--- src/rtl/game_session_ctrl_pkg.sv ---
// +----------------------------------------------------------------------+
// | game_pkg: shared types and helpers for the game session controller.  |
// | Revision: 1.0                                                        |
// +----------------------------------------------------------------------+
`default_nettype none

package game_pkg;

   typedef enum logic [2:0] {
      S_HOLD  = 3'd0,
      S_IDLE  = 3'd1,
      S_RUN   = 3'd2,
      S_PAUSE = 3'd3,
      S_OVER  = 3'd4
   } sess_state_t;

   localparam int SCORE_W_DEF = 32;

   function automatic int lives_w(input int lives);
      return $clog2(lives + 1);
   endfunction

endpackage

`default_nettype wire

--- src/rtl/game_session_ctrl_if.sv ---
// +----------------------------------------------------------------------+
// | game_session_ctrl_if: game-side inputs and session outputs bundle.   |
// | Revision: 1.0                                                        |
// +----------------------------------------------------------------------+
`default_nettype none

interface game_session_ctrl_if #(
   parameter int LIVES   = 3,
   parameter int SCORE_W = game_pkg::SCORE_W_DEF
);
   localparam int LW = game_pkg::lives_w(LIVES);

   logic               start;
   logic               pause_bt;
   logic               tick;
   logic               collision;
   logic [SCORE_W-1:0] score;
   logic               core_rst;
   logic               run;
   logic               paused;
   logic               game_over;
   logic [LW-1:0]      lives;
   logic               hit;
   logic [SCORE_W-1:0] high_score;

   modport master (
      output start, pause_bt, tick, collision, score,
      input  core_rst, run, paused, game_over, lives, hit, high_score
   );

   modport slave (
      input  start, pause_bt, tick, collision, score,
      output core_rst, run, paused, game_over, lives, hit, high_score
   );
endinterface

`default_nettype wire

--- src/rtl/game_session_ctrl_btn_rise.sv ---
// +----------------------------------------------------------------------+
// | btn_rise: rising-edge pulse from a level button; prev resets high.   |
// | Revision: 1.0                                                        |
// +----------------------------------------------------------------------+
`default_nettype none

module btn_rise (
   input  wire logic clk,
   input  wire logic rst,
   input  wire logic btn,
   output logic      rise
);
   logic prev_q;
   logic prev_d;

   always_comb begin
      prev_d = btn;
   end

   // prev resets high so a button held through reset yields no edge
   always_ff @(posedge clk) begin
      if (rst) prev_q <= 1'b1;
      else     prev_q <= prev_d;
   end

   assign rise = btn & ~prev_q;
endmodule

`default_nettype wire

--- src/rtl/game_session_ctrl.sv ---
// +----------------------------------------------------------------------+
// | game_session_ctrl: session FSM driving core_rst/run of the game,     |
// | with pause, lives, invulnerability, game-over and high score.        |
// | Revision: 1.0                                                        |
// +----------------------------------------------------------------------+
`default_nettype none

module game_session_ctrl
   import game_pkg::*;
#(
   parameter int RST_HOLD     = 3,
   parameter int LIVES        = 3,
   parameter int INVULN_TICKS = 4,
   parameter int SCORE_W      = SCORE_W_DEF
) (
   input wire logic           system_clk,
   input wire logic           rst,
   game_session_ctrl_if.slave bus
);
   localparam int LW = lives_w(LIVES);
   localparam int HW = $clog2(RST_HOLD + 1);
   localparam int IW = (INVULN_TICKS > 0) ? $clog2(INVULN_TICKS + 1) : 1;

   localparam logic [LW-1:0] C_LIVES_INIT = LW'(LIVES);
   localparam logic [LW-1:0] C_ONE_LIFE   = LW'(1);
   localparam logic [HW-1:0] C_HOLD_LAST  = HW'(RST_HOLD);
   localparam logic [IW-1:0] C_INV_INIT   = IW'(INVULN_TICKS);

   logic start_rise;
   logic pause_rise;

   btn_rise u_start_rise (.clk(system_clk), .rst(rst), .btn(bus.start),    .rise(start_rise));
   btn_rise u_pause_rise (.clk(system_clk), .rst(rst), .btn(bus.pause_bt), .rise(pause_rise));

   sess_state_t        state_q,      state_d;
   logic [HW-1:0]      hold_cnt_q,   hold_cnt_d;
   logic [IW-1:0]      invuln_q,     invuln_d;
   logic [LW-1:0]      lives_q,      lives_d;
   logic [SCORE_W-1:0] high_score_q, high_score_d;
   logic               core_rst_q,   core_rst_d;
   logic               run_q,        run_d;
   logic               paused_q,     paused_d;
   logic               game_over_q,  game_over_d;
   logic               hit_q,        hit_d;
   logic               over_entry_q, over_entry_d;

   always_comb begin
      state_d      = state_q;
      hold_cnt_d   = hold_cnt_q;
      invuln_d     = invuln_q;
      lives_d      = lives_q;
      high_score_d = high_score_q;
      core_rst_d   = core_rst_q;
      run_d        = run_q;
      paused_d     = paused_q;
      game_over_d  = game_over_q;
      hit_d        = 1'b0;
      over_entry_d = 1'b0;

      case (state_q)
         S_HOLD: begin
            core_rst_d = 1'b1;
            if (hold_cnt_q == C_HOLD_LAST) state_d = S_IDLE;
            else                           hold_cnt_d = hold_cnt_q + 1'b1;
         end
         S_IDLE: begin
            core_rst_d = 1'b1;
            lives_d    = C_LIVES_INIT;
            if (start_rise) begin
               state_d    = S_RUN;
               core_rst_d = 1'b0;
               run_d      = 1'b1;
               invuln_d   = '0;
            end
         end
         S_RUN: begin
            // collision is resolved before a same-cycle pause edge
            if (bus.collision && invuln_q == '0) begin
               lives_d  = lives_q - 1'b1;
               hit_d    = 1'b1;
               invuln_d = C_INV_INIT;
               if (lives_q == C_ONE_LIFE) begin
                  state_d      = S_OVER;
                  run_d        = 1'b0;
                  game_over_d  = 1'b1;
                  over_entry_d = 1'b1;
               end
            end else if (bus.tick && invuln_q != '0) begin
               invuln_d = invuln_q - 1'b1;
            end
            if (state_d == S_RUN && pause_rise) begin
               state_d  = S_PAUSE;
               run_d    = 1'b0;
               paused_d = 1'b1;
            end
         end
         S_PAUSE: begin
            if (pause_rise) begin
               state_d  = S_RUN;
               run_d    = 1'b1;
               paused_d = 1'b0;
            end
         end
         S_OVER: begin
            if (over_entry_q && bus.score > high_score_q) high_score_d = bus.score;
            if (start_rise) begin
               state_d     = S_HOLD;
               hold_cnt_d  = '0;
               core_rst_d  = 1'b1;
               game_over_d = 1'b0;
               lives_d     = C_LIVES_INIT;
               invuln_d    = '0;
            end
         end
         default: begin
            state_d    = S_HOLD;
            hold_cnt_d = '0;
            core_rst_d = 1'b1;
         end
      endcase
   end

   always_ff @(posedge system_clk) begin
      if (rst) begin
         state_q      <= S_HOLD;
         hold_cnt_q   <= '0;
         invuln_q     <= '0;
         lives_q      <= C_LIVES_INIT;
         high_score_q <= '0;
         core_rst_q   <= 1'b1;
         run_q        <= 1'b0;
         paused_q     <= 1'b0;
         game_over_q  <= 1'b0;
         hit_q        <= 1'b0;
         over_entry_q <= 1'b0;
      end else begin
         state_q      <= state_d;
         hold_cnt_q   <= hold_cnt_d;
         invuln_q     <= invuln_d;
         lives_q      <= lives_d;
         high_score_q <= high_score_d;
         core_rst_q   <= core_rst_d;
         run_q        <= run_d;
         paused_q     <= paused_d;
         game_over_q  <= game_over_d;
         hit_q        <= hit_d;
         over_entry_q <= over_entry_d;
      end
   end

   assign bus.core_rst   = core_rst_q;
   assign bus.run        = run_q;
   assign bus.paused     = paused_q;
   assign bus.game_over  = game_over_q;
   assign bus.lives      = lives_q;
   assign bus.hit        = hit_q;
   assign bus.high_score = high_score_q;
endmodule

`default_nettype wire

--- src/flat_wrapper.sv ---
// flat-port wrapper written by rule: the top's interface ports become plain ports
module game_session_ctrl_flat import game_pkg::*;
#(
   parameter int RST_HOLD     = 3,
   parameter int LIVES        = 3,
   parameter int INVULN_TICKS = 4,
   parameter int SCORE_W      = SCORE_W_DEF
)
  (system_clk, rst, bus_start, bus_pause_bt, bus_tick, bus_collision, bus_score, bus_core_rst, bus_run, bus_paused, bus_game_over, bus_lives, bus_hit, bus_high_score);
  game_session_ctrl_if #(.LIVES(LIVES), .SCORE_W(SCORE_W)) bus_i ();
  input wire logic system_clk;
  input wire logic rst;
  input wire logic [$bits(bus_i.start)-1:0] bus_start;
  input wire logic [$bits(bus_i.pause_bt)-1:0] bus_pause_bt;
  input wire logic [$bits(bus_i.tick)-1:0] bus_tick;
  input wire logic [$bits(bus_i.collision)-1:0] bus_collision;
  input wire logic [$bits(bus_i.score)-1:0] bus_score;
  output wire logic [$bits(bus_i.core_rst)-1:0] bus_core_rst;
  output wire logic [$bits(bus_i.run)-1:0] bus_run;
  output wire logic [$bits(bus_i.paused)-1:0] bus_paused;
  output wire logic [$bits(bus_i.game_over)-1:0] bus_game_over;
  output wire logic [$bits(bus_i.lives)-1:0] bus_lives;
  output wire logic [$bits(bus_i.hit)-1:0] bus_hit;
  output wire logic [$bits(bus_i.high_score)-1:0] bus_high_score;
  assign bus_i.start = bus_start;
  assign bus_i.pause_bt = bus_pause_bt;
  assign bus_i.tick = bus_tick;
  assign bus_i.collision = bus_collision;
  assign bus_i.score = bus_score;
  assign bus_core_rst = bus_i.core_rst;
  assign bus_run = bus_i.run;
  assign bus_paused = bus_i.paused;
  assign bus_game_over = bus_i.game_over;
  assign bus_lives = bus_i.lives;
  assign bus_hit = bus_i.hit;
  assign bus_high_score = bus_i.high_score;
  game_session_ctrl #(.RST_HOLD(RST_HOLD), .LIVES(LIVES), .INVULN_TICKS(INVULN_TICKS), .SCORE_W(SCORE_W)) u_core (.system_clk(system_clk), .rst(rst), .bus(bus_i));
endmodule
--- config.mk ---
export PLATFORM = asap7
export DESIGN_NAME = game_session_ctrl_flat
export DESIGN_NICKNAME = d
export VERILOG_FILES = /design/src/rtl/game_session_ctrl_pkg.sv /design/src/rtl/game_session_ctrl_if.sv /design/src/rtl/game_session_ctrl_btn_rise.sv /design/src/rtl/game_session_ctrl.sv /design/src/flat_wrapper.sv
export SDC_FILE = /design/constraint.sdc
export NUM_CORES = 1
export LEC_CHECK = 0
export BUFFER_PORTS_ARGS = -buffer_cell BUFx2_ASAP7_75t_R
export CORE_UTILIZATION = 35
export CORNER = BC
export CTS_CLUSTER_DIAMETER = 50
export DETAILED_ROUTE_END_ITERATION = 10
export PLACE_DENSITY = 0.57
export RECOVER_POWER = 100
export SYNTH_ARGS = -nofsm -noshare
export SYNTH_HDL_FRONTEND = slang
export SYNTH_HIERARCHICAL = 1
export SYNTH_MINIMUM_KEEP_SIZE = 0
export SYNTH_SLANG_ARGS = --single-unit
--- constraint.sdc ---
# times in ps, capacitances in fF
create_clock -name system_clk -period 235 [get_ports system_clk]
set_clock_uncertainty 10 [all_clocks]
set_input_delay 11.75 -clock system_clk [delete_from_list [all_inputs] [get_ports system_clk]]
set_output_delay 11.75 -clock system_clk [all_outputs]
set_load 3 [all_outputs]
* Yosys cells after proc, flatten, opt, wreduce, memory -nomap -nowiden *
Cells that the tools add are included.

word-level totals
  bits in registers = 50

cells by class
  bitwise operators = 8
  equal/unequal tests = 19
  add/subtract/negate cells = 3
  $lt $le $gt $ge = 1
  muxes and demuxes = 35
  reductions and logical operators = 26

operators by type and width
  operator                                                          count
  32-bit greater-than comparator                                    1
  3-bit 2-to-1 mux                                                  10
  2-bit by 1-bit != test with 1-bit output (second input constant)  8
  3-bit case mux with 5 select lines                                1
  1-bit 2-to-1 mux                                                  13
  2-bit case mux with 3 select lines                                2
  3-bit AND reduction                                               4
  3-bit by 2-bit == test with 1-bit output (second input constant)  3
  3-bit by 1-bit != test with 1-bit output (second input constant)  3
  3-bit nonzero test                                                3
  2-bit 2-to-1 mux                                                  4
  4-bit AND reduction                                               2
  3-bit zero test                                                   2
  1-bit inverter                                                    6
  1-bit case mux with 3 select lines                                2
  3-bit case mux with 2 select lines                                1
  2-bit nonzero test                                                3
  2-bit OR reduction                                                3
  3-bit OR reduction                                                2
  5-bit AND reduction                                               1
  1-bit logical AND                                                 4
  1-bit case mux with 2 select lines                                2
  2-bit AND reduction                                               2
  3-bit by 1-bit == test with 1-bit output (second input constant)  1
  8 further kinds                                                   9

* Logic depth before layout (Yosys ltp) *
  depth in word-level cells = 8
  gate-level depth with buffers = 8
  depth with buffers taken out = 7

* Cells and area by module *
The synthesis kept the hierarchy.

by module, submodules not included
  module             times used  cells each  area each (µm²)
  game_session_ctrl  1           409         48.464
  btn_rise           2           3           0.554

* Worst setup path before layout *
Ideal clock, no wire load.

  path kind = register -> register
  start point = register u_core.high_score_q[23] (netlist: u_core/bus.high_score[23])
  end point = register u_core.high_score_q[1] (netlist: u_core/bus.high_score[1])
  library setup time = 15.0 ps
  arrival = 224.8 ps
  stages on the path, launching flop included = 9
  clock period less this slack = 249.8 ps
  slack = -14.8 ps
  path through = DFFHQNx1 XOR2x2 OA211x2 OA211x2 AO221x1 AO221x2 OAI21x1 BUFx3 AO21x2

on the way
  cells in the longest elaborated chain, start to end = 3

ends and longest elaborated chain
  element                               RTL line                  source
  start, declared                       game_session_ctrl.sv:39   logic [SCORE_W-1:0] high_score_q, high_score_d;
  start signal, assigned                game_session_ctrl.sv:141  high_score_q <= high_score_d;
  32-bit greater-than comparator        game_session_ctrl.sv:105  if (over_entry_q && bus.score > high_score_q) high_score_d = bus.score;
  1-bit logical AND                     game_session_ctrl.sv:105
  2-bit AND reduction (no source line)  -

Every way passes these cells.
A chain may end at the register's enable or synchronous reset.

* Worst setup path in the final report *
  start point = register u_core.high_score_q[22] (netlist: u_core/bus.high_score[22])
  end point = register u_core.high_score_q[14] (netlist: u_core/bus.high_score[14])

The elaborated chain is that of the path after synthesis.

==> flow_metrics.tcl <==
set metrics [dict create \
    status "finished with violations" \
    violations "negative setup slack" \
    synthToLayoutAreaGrowth_pct 23.3 \
    fin_crit_sh_pct 104 \
    slew_violations 0 \
    drive_gt1_share_pct 54.5 \
    core_um2 137 \
    path_buf_inv 1 \
    drt-initial-drc-count 94 \
    num-nets-final 566 \
    yosysTopAreaCell "DFFHQNx1" \
    wl_m4_um 77 \
    setup_viol 32 \
    power_switching_mw 0.291 \
    worst_slew_pin_slew_ps 133 \
    firstDrtPassIters 4 \
    yosysSeqAreaShare_pct 29.4 \
    crit_top_cell "OA211x2" \
    ys_top_cells_by_area "DFFHQNx1 29%, OA211x2 11%, XOR2x2 8.4%" \
    clk_latency_ps 44 \
    syn_avg_cell_area_um2 0.119 \
    peakVddDrop_mv 6.07 \
    critPathKind "reg2reg" \
    p_int_mw 0.576 \
    ios 77 \
    grt_pass1_vias 3804 \
    tritoncts "built" \
    synth_cell_types 30 \
    wl_um 1090 \
    p_sw_share_pct 33.6 \
    design_area_um2 61.1 \
    arrival_ps 271 \
    synth.ff_latch_count 50 \
    diodes 0 \
    ff2ff_setup_slack_ps -10 \
    final-hold-violation-count 0 \
    period_needed_ps 245 \
    drc 0 \
    cts_sinks 50 \
    crit_path_max_incr_delay_ps 43 \
    yosysWarnings 35 \
    grt_usage_pct 6.90 \
    syn_area_um2 49.6 \
    detail_route.wl_per_cell_um 1.77 \
    cts_setup_buffers 0 \
    clk_path_buf_depth 2 \
    min_path_type "in2reg" \
    postRouteAntennaNets 0 \
    gp_congestion 0.518 \
    grt_max_degree 44 \
    portBuffers 76 \
    final_common_cell "BUFx2" \
    placed_cell_area_um2 60.1 \
    worst-path-stages 8 \
    clkPwrFrac_pct 19.6 \
    cts-buffers-inserted 5 \
    dieArea_um2 193 \
    p_per_area_mw_per_mm2 14200 \
    start_util_pct 36.1 \
    timing.rr.end "u_core/bus.high_score[14]" \
    placed_cells 597 \
    fp.dieH_um 13.9 \
    clk_pin_slew_ps 21 \
    max_cap_violations 0 \
    crit_slowest_cell "DFFHQNx1" \
    leakage_nw 45.7 \
    slew_headroom_pct 58.3 \
    cp_top_family "compound AO/OA/AOI/OAI gates" \
    setup.worst_path.start_class "flop" \
    critPathMaxFanout 15 \
    gr-total-overflow 0 \
    fin_ws_ps -10.1 \
    num_rows 43 \
    fp.dieW_um 13.9 \
    endpoint "u_core/bus.high_score[14]" \
    dpl.hpwl_um 819 \
    grt_pass1_wl_um 1750 \
    crit_required_ps 261 \
    combPwrFrac_pct 36.7 \
    max_freq_mhz 4080 \
    wl_m3_um 490 \
    worstRegToRegCells 8 \
    grt_setup_unrepaired "true" \
    final_cell_count_no_fill 614 \
    cts_root_buf "BUFx4" \
    most-common-layout-cells "113 x BUFx2, 52 x INVx1, 50 x DFFHQNx1, 45 x OA211x2, 44 x AND2x2" \
    seqPwrFrac_pct 43.6 \
    path_cells "XOR2x2 -> OA211x2 -> OA211x2 -> AO221x1 -> AO221x2 -> OAI21x1 -> BUFx6f -> AO21x2" \
    vias_per_cell 6.43 \
    wl_m2_um 477 \
    synth.net_count 453 \
    vias 3948 \
    dp_worst_setup_slack_ps -11.7 \
    synthCells 415 \
    cp-end-kind "flop" \
    critPathLaunch "u_core/bus.high_score[22]" \
    synth_top_area_share_pct 29.4 \
    htree_levels 2 \
    rr_startpoint "u_core/bus.high_score[22]" \
]
## layer usage
layer  global-route usage [%]  vias up  part of all wire [%]
M1                          -     1638                     -
M2                       16.0     2118                    44
M3                       13.3      150                    45
M4                       2.42       42                   7.1
M5                       1.99        0                   3.5
M6                          0        0                     0
M7                          0        -                     0
## Yosys cell counts
cell and count:
INVx1 52, DFFHQNx1 50, OA211x2 45, AND2x2 44, AO21x1 40, NOR2x1 36, XOR2x2 26, BUFx2 16
NAND2x1 10, AND3x1 9, AO21x2 9, BUFx3 9, AND4x1 8, MAJx2 8, OR3x1 8, AO22x1 7
OA21x2 6, AOI21x1 5, OR2x2 5, OAI21x1 4, AO221x1 3, AOI211x1 3, OA22x2 3, AOI22x1 2
OR2x6 2, AND4x2 1, AND5x1 1, AO221x2 1, OAI22x1 1, OR4x1 1
## power groups by stage
stage | Sequential, mW | Combinational (mW) | Clock (mW)
4_1_cts | 0.379 | 0.321 | 0.174
3_3_place_gp | 0.392 | 0.314 | 0
2_1_floorplan | 0.381 | 0.275 | 0
3_5_place_dp | 0.392 | 0.316 | 0
6_report | 0.378 | 0.318 | 0.170
5_1_grt | 0.380 | 0.335 | 0.182
## metrics by stage
step / util (%) / total power, mW / hold WS (ps) / setup TNS [ps]
floorplan: - / 0.656 / 8.02 / -367
global placement: 43.8 / 0.706 / 21.4 / -273
detailed placement: 43.8 / 0.708 / 21.4 / -305
CTS: 44.8 / 0.873 / 5.58 / -202
global route: 44.5 / 0.897 / 5.38 / -370
finish: 44.5 / 0.867 / 6.17 / -220
## worst min-delay path by stage
| stage | start | to | cells after the start | slack, ps |
|---|---|---|---|---|
| 3_3_place_gp | bus_pause_bt | u_core/u_pause_rise/prev_q | 2 | 21 |
| 2_1_floorplan | bus_pause_bt | u_core/u_pause_rise/prev_q | 1 | 8 |
| 6_report | bus_score[17] | u_core/bus.high_score[17] | 4 | 6 |
| 3_5_place_dp | bus_start | u_core/u_start_rise/prev_q | 2 | 21 |
| 4_1_cts | bus_score[17] | u_core/bus.high_score[17] | 4 | 6 |
| 5_1_grt | bus_score[19] | u_core/bus.high_score[19] | 4 | 5 |
## cell type report
type                    instances  area [um2]
clock buffers                   6       0.627
clock inverters                 1      0.0729
fillers                       740        76.2
inverters                      52        2.27
multi-input cells             288        30.8
flip-flops and latches         50        14.6
well taps                      86        2.51
repair buffers                131        10.3
## repair_timing
item / CTS / global route
hold endpoints to repair: 7 / 0
pin swaps: 0 / 1
hold buffers: 10 / 0
gates resized for setup: 1 / 0
setup endpoints to repair: 32 / 32
## cells by family (layout without fill, tap and decap cells)
group | Yosys count | after routing | share of synthesized area, %
AOI/OAI and AO/OA | 129 | 129 | 28.7
and+or+nand+nor | 125 | 125 | 22.8
buffers and inverters | 77 | 190 | 8.53
DFF | 50 | 50 | 29.4
xor gates and xnor gates | 26 | 26 | 8.41
adders and majority gates | 8 | 8 | 2.12
## state kept, by name (all words and copies together), names as in the netlist, 2 cells and up
name	cells
u_core/state_q	3
u_core/hold_cnt_q	2
u_core/invuln_q	3
u_core/bus.lives	2
u_core/bus.high_score	32
## worst reg2reg max path, delay by kind of cell (launching register included)
kind / cells / stage delay, ps
AO/OA/AOI/OAI: 6 / 143
XOR/XNOR: 1 / 21
flip-flops: 1 / 43
buffers and inverters: 1 / 21
Power figures use the tool's default switching activity.
